This design was run with a modified .lib file in place of the original IHP SG13G2 PDK's. Gate delays, capacitances and power were changed (see the excerpt below), so these are not the results of the original IHP SG13G2. The PDK's .lef, .gds and wire RC files are unchanged.

### src/rtl/btn_debounce.sv
// Push-button conditioner: 2-flop synchroniser, then a debounce FSM per button.
// Outputs are a registered clean level plus one-cycle press/release pulses.
module btn_debounce #(
    parameter int NB_BTN     = 4,
    parameter int NB_CNT     = 20,
    parameter int DEB_CYCLES = 1000000
) (
    input  logic              clock,
    input  logic              reset,
    input  logic [NB_BTN-1:0] i_btn,
    output logic [NB_BTN-1:0] o_btn,
    output logic [NB_BTN-1:0] o_press,
    output logic [NB_BTN-1:0] o_release
);

    typedef enum logic [1:0] {
        IDLE,
        PRESS_WAIT,
        PRESSED,
        RELEASE_WAIT
    } state_t;

    localparam logic [NB_CNT-1:0] CNT_LAST = NB_CNT'(DEB_CYCLES - 1);

    logic [NB_BTN-1:0] sync_p0;
    logic [NB_BTN-1:0] sync_p1;

    state_t            state_q [NB_BTN];
    state_t            state_d [NB_BTN];
    logic [NB_CNT-1:0] cnt_q   [NB_BTN];
    logic [NB_CNT-1:0] cnt_d   [NB_BTN];
    logic [NB_BTN-1:0] btn_d;
    logic [NB_BTN-1:0] press_d;
    logic [NB_BTN-1:0] release_d;

    // Stage p0/p1: metastability chain; only sync_p1 feeds the FSMs.
    always_ff @(posedge clock or posedge reset) begin
        if (reset) begin
            sync_p0 <= '0;
            sync_p1 <= '0;
        end else begin
            sync_p0 <= i_btn;
            sync_p1 <= sync_p0;
        end
    end

    // FSM state, counters and registered outputs.
    always_ff @(posedge clock or posedge reset) begin
        if (reset) begin
            for (int i = 0; i < NB_BTN; i++) begin
                state_q[i] <= IDLE;
                cnt_q[i]   <= '0;
            end
            o_btn     <= '0;
            o_press   <= '0;
            o_release <= '0;
        end else begin
            for (int i = 0; i < NB_BTN; i++) begin
                state_q[i] <= state_d[i];
                cnt_q[i]   <= cnt_d[i];
            end
            o_btn     <= btn_d;
            o_press   <= press_d;
            o_release <= release_d;
        end
    end

    always_comb begin
        btn_d     = o_btn;
        press_d   = '0;
        release_d = '0;
        for (int i = 0; i < NB_BTN; i++) begin
            state_d[i] = state_q[i];
            cnt_d[i]   = cnt_q[i];
            case (state_q[i])
                IDLE: begin
                    if (sync_p1[i]) begin
                        state_d[i] = PRESS_WAIT;
                        cnt_d[i]   = '0;
                    end
                end
                PRESS_WAIT: begin
                    if (!sync_p1[i]) begin
                        state_d[i] = IDLE;
                    end else if (cnt_q[i] == CNT_LAST) begin
                        state_d[i] = PRESSED;
                        btn_d[i]   = 1'b1;
                        press_d[i] = 1'b1;
                    end else begin
                        cnt_d[i] = cnt_q[i] + NB_CNT'(1);
                    end
                end
                PRESSED: begin
                    if (!sync_p1[i]) begin
                        state_d[i] = RELEASE_WAIT;
                        cnt_d[i]   = '0;
                    end
                end
                RELEASE_WAIT: begin
                    // A bounce back to 1 returns to PRESSED with the level held high.
                    if (sync_p1[i]) begin
                        state_d[i] = PRESSED;
                    end else if (cnt_q[i] == CNT_LAST) begin
                        state_d[i]   = IDLE;
                        btn_d[i]     = 1'b0;
                        release_d[i] = 1'b1;
                    end else begin
                        cnt_d[i] = cnt_q[i] + NB_CNT'(1);
                    end
                end
                default: begin
                    state_d[i] = IDLE;
                end
            endcase
        end
    end

endmodule

### config.mk
export PLATFORM = ihp-sg13g2
export DESIGN_NAME = btn_debounce
export DESIGN_NICKNAME = d
export VERILOG_FILES = /design/src/rtl/btn_debounce.sv
export SDC_FILE = /design/constraint.sdc
export NUM_CORES = 1
export LEC_CHECK = 0
export BUFFER_PORTS_ARGS = -buffer_cell sg13g2_buf_2
export CAP_MARGIN = 20
export CORE_MARGIN = 20
export CORE_UTILIZATION = 30
export CTS_CLUSTER_DIAMETER = 60
export DETAILED_ROUTE_END_ITERATION = 8
export HOLD_SLACK_MARGIN = 0.08
export LIB_FILES = /design/modified/sg13g2_stdcell_typ_1p20V_25C.lib
export SYNTH_ARGS = -nofsm -noshare
export SYNTH_HDL_FRONTEND = slang
export SYNTH_SLANG_ARGS = --single-unit
### constraint.sdc
create_clock -name clock -period 3 [get_ports clock]
set_input_delay 0.15 -clock clock [delete_from_list [all_inputs] [get_ports clock]]
set_output_delay 0.15 -clock clock [all_outputs]
set_load 0.05 [all_outputs]
### ihp-sg13g2_excerpts/config.mk
# From ihp-sg13g2/config.mk (excerpt)
# The design's config.mk overrides what is set with ?=.
export DONT_USE_CELLS += \
sg13g2_lgcp_1 \
sg13g2_sighold \
sg13g2_slgcp_1 \
sg13g2_dfrbp_2
export MIN_ROUTING_LAYER    ?= Metal2
export MAX_ROUTING_LAYER    ?= Metal5
### ihp-sg13g2_excerpts/tech.lef
# From ihp-sg13g2/lef/sg13g2_tech.lef (excerpt)
LAYER Metal1
  TYPE ROUTING ;
  DIRECTION HORIZONTAL ;
  PITCH 0.42 ;
  WIDTH 0.16 ;
END Metal1
LAYER Metal2
  TYPE ROUTING ;
  DIRECTION VERTICAL ;
  PITCH 0.48 ;
  WIDTH 0.20 ;
END Metal2
LAYER Metal3
  TYPE ROUTING ;
  DIRECTION HORIZONTAL ;
  PITCH 0.42 ;
  WIDTH 0.20 ;
END Metal3
LAYER Metal4
  TYPE ROUTING ;
  DIRECTION VERTICAL ;
  PITCH 0.48 ;
  WIDTH 0.20 ;
END Metal4
LAYER Metal5
  TYPE ROUTING ;
  DIRECTION HORIZONTAL ;
  PITCH 0.42 ;
  WIDTH 0.20 ;
END Metal5
# From ihp-sg13g2/lef/sg13g2_stdcell.lef (excerpt)
SITE CoreSite
  CLASS CORE ;
  SIZE 0.48 BY 3.78 ;
END CoreSite
### ihp-sg13g2_excerpts/setRC.tcl
# From ihp-sg13g2/setRC.tcl (excerpt)
# kohm/um and pF/um, for estimates until the routed wires are extracted.
set_layer_rc -layer Metal2 -resistance 2.53519E-03 -capacitance 1.69121E-04
set_layer_rc -layer Metal3 -resistance 1.54329E-03 -capacitance 1.82832E-04
set_layer_rc -layer Metal4 -resistance 6.31424E-04 -capacitance 1.66454E-04
set_layer_rc -layer Metal5 -resistance 6.84051E-04 -capacitance 8.57431E-05
set_wire_rc -signal -resistance 2.07259E-03 -capacitance 1.73072E-04
set_wire_rc -clock -resistance 2.48603E-03 -capacitance 1.44812E-04
### ihp-sg13g2_excerpts/modified/cells.lib
/* Modified .lib (not the original IHP SG13G2 values) */
/* An excerpt, not the whole library; the values are the modified ones that the flow read. Cells:
   for some kinds of gate, the type with the most total area after synthesis. It also covers part of
   the worst setup path after layout. Delay tables are given for some arcs of that path, cut to the
   rows and columns near its slews and loads. Further tables are examples, with their first few
   index points only. Other cells, attributes and tables are omitted. */
/* /design/modified/sg13g2_stdcell_typ_1p20V_25C.lib (modified) */
library (sg13g2_stdcell_typ_1p20V_25C) {
  delay_model : table_lookup;
  capacitive_load_unit (1,pf);
  leakage_power_unit : "1pW";
  time_unit : "1ns";
  voltage_unit : "1V";
  nom_voltage : 1.2;
  power_lut_template (POWER_7x7ds1) {
    variable_1 : input_transition_time;
    variable_2 : total_output_net_capacitance;
  }
  lu_table_template (TIMING_DELAY_7x7ds1) {
    variable_1 : input_net_transition;
    variable_2 : total_output_net_capacitance;
  }
  power_lut_template (passive_POWER_7x1ds1) {
    variable_1 : input_transition_time;
  }
  cell (sg13g2_a21oi_1) {
    area : 9.072;
    cell_leakage_power : 76.6996;
    pin (Y) {
      direction : "output";
      function : "!((A1*A2)+B1)";
      timing () {
        related_pin : "A1";
        timing_sense : negative_unate;
        timing_type : combinational;
        cell_rise (TIMING_DELAY_7x7ds1) {
          index_1 ("0.0186, 0.0966, 0.174");
          index_2 ("0.001, 0.0234");
          values ( \
            "0.0647361, 0.24661", \
            "0.100254, 0.291404", \
            "0.119697, 0.329064" \
          );
        }
      }
    }
    pin (A1) {
      direction : "input";
      capacitance : 0.00355643;
    }
    pin (A2) {
      direction : "input";
      capacitance : 0.0035984;
    }
    pin (B1) {
      direction : "input";
      capacitance : 0.00339638;
    }
  }
  cell (sg13g2_and2_1) {
    area : 9.072;
    pin (X) {
      direction : "output";
      function : "(A*B)";
      timing () {
        related_pin : "A";
        timing_sense : positive_unate;
        timing_type : combinational;
        cell_rise (TIMING_DELAY_7x7ds1) {
          index_1 ("0.0966, 0.174");
          index_2 ("0.001, 0.0234");
          values ( \
            "0.0856839, 0.146373", \
            "0.104062, 0.16547" \
          );
        }
      }
    }
    pin (A) {
      direction : "input";
      capacitance : 0.00277139;
    }
    pin (B) {
      direction : "input";
      capacitance : 0.00276437;
    }
  }
  cell (sg13g2_and4_1) {
    area : 14.5152;
    cell_leakage_power : 82.0309;
    pin (X) {
      direction : "output";
      function : "(A*B*C*D)";
    }
    pin (A) {
      direction : "input";
      capacitance : 0.00258305;
    }
    pin (B) {
      direction : "input";
      capacitance : 0.00272041;
    }
    pin (C) {
      direction : "input";
      capacitance : 0.0027154;
    }
    pin (D) {
      direction : "input";
      capacitance : 0.00272407;
    }
  }
  cell (sg13g2_buf_2) {
    area : 9.072;
    cell_leakage_power : 68.9871;
    pin (X) {
      direction : "output";
      function : "A";
      timing () {
        related_pin : "A";
        timing_sense : positive_unate;
        timing_type : combinational;
        cell_rise (TIMING_DELAY_7x7ds1) {
          index_1 ("0.0966, 0.174, 0.3294, 0.6408");
          index_2 ("0.001, 0.0468");
          values ( \
            "0.119691, 0.210845", \
            "0.150698, 0.243749", \
            "0.195574, 0.294038", \
            "0.257199, 0.368319" \
          );
        }
      }
    }
    pin (A) {
      direction : "input";
      capacitance : 0.00358839;
    }
  }
  cell (sg13g2_dfrbpq_1) {
    area : 48.9888;
    cell_leakage_power : 219.522;
    pin (Q) {
      direction : "output";
      function : "IQ";
      timing () {
        related_pin : "CLK";
        timing_sense : non_unate;
        timing_type : rising_edge;
        cell_rise (TIMING_DELAY_7x7ds1) {
          index_1 ("0.0186, 0.0966");
          index_2 ("0.039, 0.0648");
          values ( \
            "0.357577, 0.454602", \
            "0.409231, 0.505772" \
          );
        }
      }
    }
    pin (CLK) {
      direction : "input";
      capacitance : 0.00285277;
      internal_power () {
        rise_power (passive_POWER_7x1ds1) {
          index_1 ("0.0186, 0.0966, 0.174");
          values ( \
            "0.0135876, 0.0131124, 0.0131449" \
          );
        }
      }
    }
    pin (D) {
      direction : "input";
      capacitance : 0.00146221;
    }
    pin (RESET_B) {
      direction : "input";
      capacitance : 0.00523926;
    }
    ff (IQ,IQN) {
      clear : "RESET_B'";
      clocked_on : "CLK";
      next_state : "D";
    }
  }
  cell (sg13g2_inv_1) {
    area : 5.4432;
    cell_leakage_power : 34.6518;
    pin (Y) {
      direction : "output";
      function : "!(A)";
      timing () {
        related_pin : "A";
        timing_sense : negative_unate;
        timing_type : combinational;
        cell_rise (TIMING_DELAY_7x7ds1) {
          index_1 ("0.0186, 0.0966, 0.174");
          index_2 ("0.001, 0.0234");
          values ( \
            "0.0172743, 0.0713134", \
            "0.0334601, 0.106998", \
            "0.0415458, 0.135265" \
          );
        }
      }
    }
    pin (A) {
      direction : "input";
      capacitance : 0.00255203;
    }
  }
  cell (sg13g2_mux2_1) {
    area : 18.144;
    cell_leakage_power : 115.779;
    pin (X) {
      direction : "output";
      function : "(!S*A0)+(S*A1)";
      timing () {
        related_pin : "A0";
        timing_sense : positive_unate;
        timing_type : combinational;
        cell_rise (TIMING_DELAY_7x7ds1) {
          index_1 ("0.0186, 0.0966, 0.174");
          index_2 ("0.001, 0.0234");
          values ( \
            "0.0902045, 0.170837", \
            "0.130753, 0.211765", \
            "0.158346, 0.240378" \
          );
        }
      }
    }
    pin (A0) {
      direction : "input";
      capacitance : 0.00322544;
    }
    pin (A1) {
      direction : "input";
      capacitance : 0.00334615;
    }
    pin (S) {
      direction : "input";
      capacitance : 0.00585836;
    }
  }
  cell (sg13g2_nand3_1) {
    area : 9.072;
    cell_leakage_power : 35.7458;
    pin (Y) {
      direction : "output";
      function : "!(A*B*C)";
      internal_power () {
        related_pin : "C";
        rise_power (POWER_7x7ds1) {
          index_1 ("0.0186, 0.0966");
          index_2 ("0.001, 0.0234");
          values ( \
            "0.00244479, 0.00245718", \
            "0.00222409, 0.00234627" \
          );
        }
      }
    }
    pin (A) {
      direction : "input";
      capacitance : 0.00270698;
    }
    pin (B) {
      direction : "input";
      capacitance : 0.00282892;
    }
    pin (C) {
      direction : "input";
      capacitance : 0.00280042;
    }
  }
  cell (sg13g2_nand4_1) {
    area : 10.8864;
    pin (Y) {
      direction : "output";
      function : "!(A*B*C*D)";
      timing () {
        related_pin : "B";
        timing_sense : negative_unate;
        timing_type : combinational;
        cell_fall (TIMING_DELAY_7x7ds1) {
          index_1 ("0.0186, 0.0966");
          index_2 ("0.001, 0.0234");
          values ( \
            "0.0605397, 0.211818", \
            "0.0825388, 0.239041" \
          );
        }
      }
    }
    pin (A) {
      direction : "input";
      capacitance : 0.00269877;
    }
    pin (B) {
      direction : "input";
      capacitance : 0.00282972;
    }
    pin (C) {
      direction : "input";
      capacitance : 0.00284733;
    }
    pin (D) {
      direction : "input";
      capacitance : 0.00281938;
    }
  }
  cell (sg13g2_nor2_1) {
    area : 7.2576;
    cell_leakage_power : 37.3156;
    pin (Y) {
      direction : "output";
      function : "!(A+B)";
    }
    pin (A) {
      direction : "input";
      capacitance : 0.00352719;
    }
    pin (B) {
      direction : "input";
      capacitance : 0.00338611;
    }
  }
  cell (sg13g2_nor4_2) {
    area : 21.7728;
    pin (Y) {
      direction : "output";
      function : "!(A+B+C+D)";
      timing () {
        related_pin : "C";
        timing_sense : negative_unate;
        timing_type : combinational;
        cell_rise (TIMING_DELAY_7x7ds1) {
          index_1 ("0.0186, 0.0966, 0.174");
          index_2 ("0.001, 0.0468");
          values ( \
            "0.0896598, 0.359176", \
            "0.112862, 0.384776", \
            "0.128458, 0.408579" \
          );
        }
      }
    }
    pin (A) {
      direction : "input";
      capacitance : 0.0066803;
    }
    pin (B) {
      direction : "input";
      capacitance : 0.00663191;
    }
    pin (C) {
      direction : "input";
      capacitance : 0.00657959;
    }
    pin (D) {
      direction : "input";
      capacitance : 0.00641941;
    }
  }
  cell (sg13g2_o21ai_1) {
    area : 9.072;
    cell_leakage_power : 98.7792;
    pin (Y) {
      direction : "output";
      function : "!((A1+A2)*B1)";
      timing () {
        related_pin : "A1";
        timing_sense : negative_unate;
        timing_type : combinational;
        cell_fall (TIMING_DELAY_7x7ds1) {
          index_1 ("0.3294, 0.6408");
          index_2 ("0.001, 0.0234");
          values ( \
            "0.175008, 0.399642", \
            "0.216019, 0.515679" \
          );
        }
      }
      internal_power () {
        related_pin : "B1";
        rise_power (POWER_7x7ds1) {
          index_1 ("0.0186, 0.0966, 0.174");
          index_2 ("0.001, 0.0234, 0.039");
          values ( \
            "0.00179519, 0.00233957, 0.00233149", \
            "0.00163261, 0.00208938, 0.00213069", \
            "0.00178979, 0.00193604, 0.00208058" \
          );
        }
      }
    }
    pin (A1) {
      direction : "input";
      capacitance : 0.00340527;
    }
    pin (A2) {
      direction : "input";
      capacitance : 0.00337401;
    }
    pin (B1) {
      direction : "input";
      capacitance : 0.00324173;
    }
  }
  cell (sg13g2_or4_1) {
    area : 14.5152;
    cell_leakage_power : 67.0189;
    pin (X) {
      direction : "output";
      function : "(A+B+C+D)";
      timing () {
        related_pin : "A";
        timing_sense : positive_unate;
        timing_type : combinational;
        cell_rise (TIMING_DELAY_7x7ds1) {
          index_1 ("0.0186, 0.0966");
          index_2 ("0.001, 0.0234, 0.039");
          values ( \
            "0.0763315, 0.155026, 0.204955", \
            "0.125012, 0.203533, 0.253479" \
          );
        }
      }
    }
    pin (A) {
      direction : "input";
      capacitance : 0.00295015;
    }
    pin (B) {
      direction : "input";
      capacitance : 0.00284675;
    }
    pin (C) {
      direction : "input";
      capacitance : 0.0028094;
    }
    pin (D) {
      direction : "input";
      capacitance : 0.00271581;
    }
  }
  cell (sg13g2_xor2_1) {
    area : 14.5152;
    cell_leakage_power : 103.498;
    pin (X) {
      direction : "output";
      function : "(A^B)";
      timing () {
        related_pin : "A";
        timing_sense : non_unate;
        timing_type : combinational;
        cell_rise (TIMING_DELAY_7x7ds1) {
          index_1 ("0.0186, 0.0966, 0.174");
          index_2 ("0.001, 0.0234");
          values ( \
            "0.0769313, 0.249774", \
            "0.114415, 0.293135", \
            "0.137354, 0.329635" \
          );
        }
      }
    }
    pin (A) {
      direction : "input";
      capacitance : 0.00683687;
    }
    pin (B) {
      direction : "input";
      capacitance : 0.00611138;
    }
  }
}
(results with the modified .lib)
Cells and area after synthesis, for the excerpt's cell types --
Cells by type:
- dfrbpq_1 | count 108, total area 5290.8 um^2
- o21ai_1 | count 73, total area 662.3 um^2
- nand3_1 | count 51, total area 462.7 um^2
- nand4_1 | count 32, total area 348.4 um^2
- nor2_1 | count 45, total area 326.6 um^2
- inv_1 | count 52, total area 283.0 um^2
- xor2_1 | count 18, total area 261.3 um^2
- a21oi_1 | count 26, total area 235.9 um^2
- and4_1 | count 10, total area 145.2 um^2
- buf_2 | count 14, total area 127.0 um^2
- mux2_1 | count 7, total area 127.0 um^2
- nor4_2 | count 5, total area 108.9 um^2
- or4_1 | count 6, total area 87.1 um^2
- and2_1 | count 7, total area 63.5 um^2
- types not in the excerpt (23) | count 216, total area 2244.3 um^2
- total | count 670, total area 10773.8 um^2

Worst setup path after layout, arc by arc --
With extracted wires. A load is pins plus wire; the timer also models wire resistance, so a delay can differ from the table's value at that load.
Start of the path: path kind flip-flop to flip-flop, clock arrival at the launching flip-flop 0.4587 ns
Arcs:
- dfrbpq_1 | timing arc CLK->Q, edges rise->rise, input wire delay 0.0000 ns, input slew 0.0443 ns, load capacitance 0.0403 pF, cell delay 0.3791 ns, arrival at the output 0.8378 ns
- buf_2 | timing arc A->X, edges rise->rise, input wire delay 0.0009 ns, input slew 0.2274 ns, load capacitance 0.0321 pF, cell delay 0.2304 ns, arrival at the output 1.0691 ns
- and2_1 | timing arc A->X, edges rise->rise, input wire delay 0.0005 ns, input slew 0.1012 ns, load capacitance 0.0114 pF, cell delay 0.1149 ns, arrival at the output 1.1844 ns
- nand4_1 | timing arc B->Y, edges rise->fall, input wire delay 0.0001 ns, input slew 0.0513 ns, load capacitance 0.0126 pF, cell delay 0.1491 ns, arrival at the output 1.3336 ns
- nor4_2 | timing arc C->Y, edges fall->rise, input wire delay 0.0001 ns, input slew 0.1477 ns, load capacitance 0.0458 pF, cell delay 0.3940 ns, arrival at the output 1.7277 ns
- o21ai_1 | timing arc A1->Y, edges rise->fall, input wire delay 0.0003 ns, input slew 0.4206 ns, load capacitance 0.0039 pF, cell delay 0.2193 ns, arrival at the output 1.9474 ns
- o21ai_1 | timing arc B1->Y, edges fall->rise, input wire delay 0.0000 ns, input slew 0.1409 ns, load capacitance 0.0017 pF, cell delay 0.0951 ns, arrival at the output 2.0425 ns
End of the path: arrival time 2.0425 ns, data required time 3.2764 ns, setup slack 1.2339 ns

(results with the modified .lib)
==> reports/metrics.yaml <==
pwr:
  power_frac_seq: 0.621
  pwr-share-comb: 0.029
  vdd_drop_max_uv: 4470
  p_leak_nw: 748
  p_int_mw: 3.41
  power_switching_uw: 567
  p_clk_frac: 0.350
  switching_share: 0.143
  p_per_area_mw_per_mm2: 338
timing:
  relSlewSlack: 0.788
  finalHoldViolCount: 0
  fmax_ghz: 0.566
  finalCritPeriodShare: 0.589
  fin_tns_setup_ns: 0
  fin_crit_ns: 1.77
  worst_slew_pin_slew_ns: 0.530
  drv_fanout: 1
  finalSetupViolCount: 0
  rsz0062_at_grt: "no"
  timing.hold.ws_ns: 0.128
  clock_skew_ns: 0.00499
  finalMaxSlewViolations: 0
clock_network:
  clockBufferDepth: 2
  clock_sinks: 108
  cts_buffers: 17
  clock_latency_ns: 0.46
  clk_pin_slew_worst_paths_ns: 0.05
  cts_setup_buffers: 0
  cts_max_level: 4
  cts_root_buf: "buf_8"
  cts_tree: "built"
global_route:
  overflow: 0
  first_global_vias: 4824
  grt_first_pass_wirelength_mm: 28.5
  grt_start_max_net_pins: 17
  antenna_found_initial: 0
  grt_usage: 0.0450
setup_path:
  cp-end-kind: "flip-flop"
  criticalPathCategory: "flip-flop to flip-flop"
  start_kind: "flip-flop"
  crit_path_max_fanout: 8
  critical_path_arrival_ns: 2.04
  critPathRequiredTime_ns: 3.28
layout:
  n_antenna_cell: 0
  synthToLayoutAreaGrowth_pct: 9.04
  layout-drive-gt1-share: 0.0883
  nets: 729
  final_common_cell: "dfrbpq_1"
  final_cell_mix: "dfrbpq_1 (108), o21ai_1 (73), inv_1 (52)"
logic_synthesis:
  netlist-cell-type-count: 37
  syn_area_mm2: 0.0108
  synthCells: 670
  yosys.area.top_type: "dfrbpq_1"
  ys_ff_latch: 108
  ys_top_cells_by_area: "dfrbpq_1 (49%), o21ai_1 (6.1%), nand3_1 (4.3%)"
  ys.flop_type: "dfrbpq_1"
  syn_area_per_cell_um2: 16.1
  ys_warn_count: 1
  yosysSeqAreaShare: 0.491
  synth_top_area_frac: 0.491
  syn_nets: 676
route:
  wire_per_inst_um: 23.8
  wl_metal4_um: 270
  wl_mm: 17.3
  ant_nets: 0
  route.metal3.wl_mm: 7.82
  vias_per_cell: 6.69
  dr.pass1.iters: 4
  drt_iter0_drc: 275
  wl_metal2_mm: 9.18
  drc: 0
  via_count: 4847
die:
  num_rows: 49
  die_x_um: 230
  nWellTaps: 0
  initial_utilization: 0.308
  core-area_mm2: 0.0350
  die_y_um: 230
  dieArea_mm2: 0.0527
  top_level_ports: 18
run:
  maxCapViolCount: 0
run_status:
  violations: "max-fanout violations"
  status: "finished, violations left"
placement:
  place.gp.congestion: 0.459
  dpl.hpwl_mm: 12.5
  portBuffers: 17
worst_hold_path:
  hp-class: "input port to async pin"
-- logic make-up after synthesis --
kind of cell	share of synthesized area
multiplexers	0.0118
AND/OR/NAND/NOR	0.281
AO/OA/AOI/OAI	0.115
XOR/XNOR	0.0404
flip-flops	0.491
buffers and inverters	0.0600
-- registers in the layout, indices dropped and copies added, names as in the netlist --
register,count
o_press,4
o_release,4
state_q,8
sync_p1,4
o_btn,4
cnt_q,80
sync_p0,4
-- timing repair --
item / in CTS / in global routing
hold buffers: 4 / 0
endpoints found under the hold margin: 4 / 0
gates resized for setup: 0 / 0
-- power by group through the flow --
stage / clock network [mW] / registers [mW] / logic, mW
finish: 1.39 / 2.47 / 0.113
global route: 1.47 / 2.47 / 0.126
CTS: 1.42 / 2.47 / 0.114
detailed placement: 0 / 2.50 / 0.110
global placement: 0 / 2.50 / 0.110
floorplan: 0 / 2.50 / 0.0844
-- critical path: stages, from the launching register on --
cell and delay (ns):
dfrbpq_1 0.38, buf_2 0.23, and2_1 0.11, nand4_1 0.15, nor4_2 0.39, o21ai_1 0.22, o21ai_1 0.10
-- per-stage QoR --
stage	instance area, um^2	power, mW	std cells	setup WS, ns	util
6_report	11700	3.97	725	1.23	0.335
5_1_grt	11700	4.07	725	1.04	0.335
4_1_cts	11700	4.00	725	1.23	0.335
3_5_place_dp	10900	2.61	700	1.24	0.311
3_3_place_gp	10900	2.61	700	1.31	0.311
2_1_floorplan	10800	2.58	670	0.859	-
-- area by class of cell --
| class | instances | area [um^2] |
|---|---|---|
| clock buffer | 21 | 778 |
| fill | 2274 | 23300 |
| inverter | 54 | 301 |
| multi-input combinational | 477 | 4840 |
| sequential | 108 | 5290 |
| timing repair buffer | 65 | 541 |
-- per-layer routing --
layer | part of all wire | GRT usage
Metal2 | 0.53 | 0.111
Metal3 | 0.45 | 0.0722
Metal4 | 0.016 | 0.000923
Metal5 | 0 | 0
-- path summary, 6_finish.rpt --
| path | start | to | slack, ns | cells past startpoint |
|---|---|---|---|---|
| max in group asynchronous | reset | cnt_q[12]$_DFFE_PP0P_ | 2.08 | 5 |
| hold / removal | reset | o_press[3]$_DFF_PP0_ | 0.13 | 2 |
| hold reg to reg | sync_p0[1]$_DFF_PP0_ | sync_p1[1]$_DFF_PP0_ | 0.27 | 0 |
| setup reg to reg | state_q[4]$_DFFE_PP0P_ | cnt_q[44]$_DFFE_PP0P_ | 1.23 | 6 |
| setup / recovery | state_q[4]$_DFFE_PP0P_ | cnt_q[44]$_DFFE_PP0P_ | 1.23 | 6 |
| min in group clock | sync_p0[1]$_DFF_PP0_ | sync_p1[1]$_DFF_PP0_ | 0.27 | 0 |
-- synth_stat cells, drive strengths merged, types with 3 or more instances --
| library cell | n |
|---|---|
| a21oi | 27 |
| dfrbpq | 108 |
| a22oi | 4 |
| or4 | 6 |
| nor3 | 27 |
| and3 | 5 |
| nand2b | 16 |
| and4 | 10 |
| a21o | 18 |
| nand2 | 51 |
| o21ai | 73 |
| buf | 31 |
| nor4 | 28 |
| mux2 | 7 |
| or2 | 3 |
| inv | 54 |
| a221oi | 4 |
| nand3b | 6 |
| nor2b | 11 |
| xnor2 | 12 |
| nand4 | 32 |
| and2 | 7 |
| nor2 | 60 |
| nand3 | 51 |
| xor2 | 18 |
Note: power is estimated with default switching activity, not from simulation.
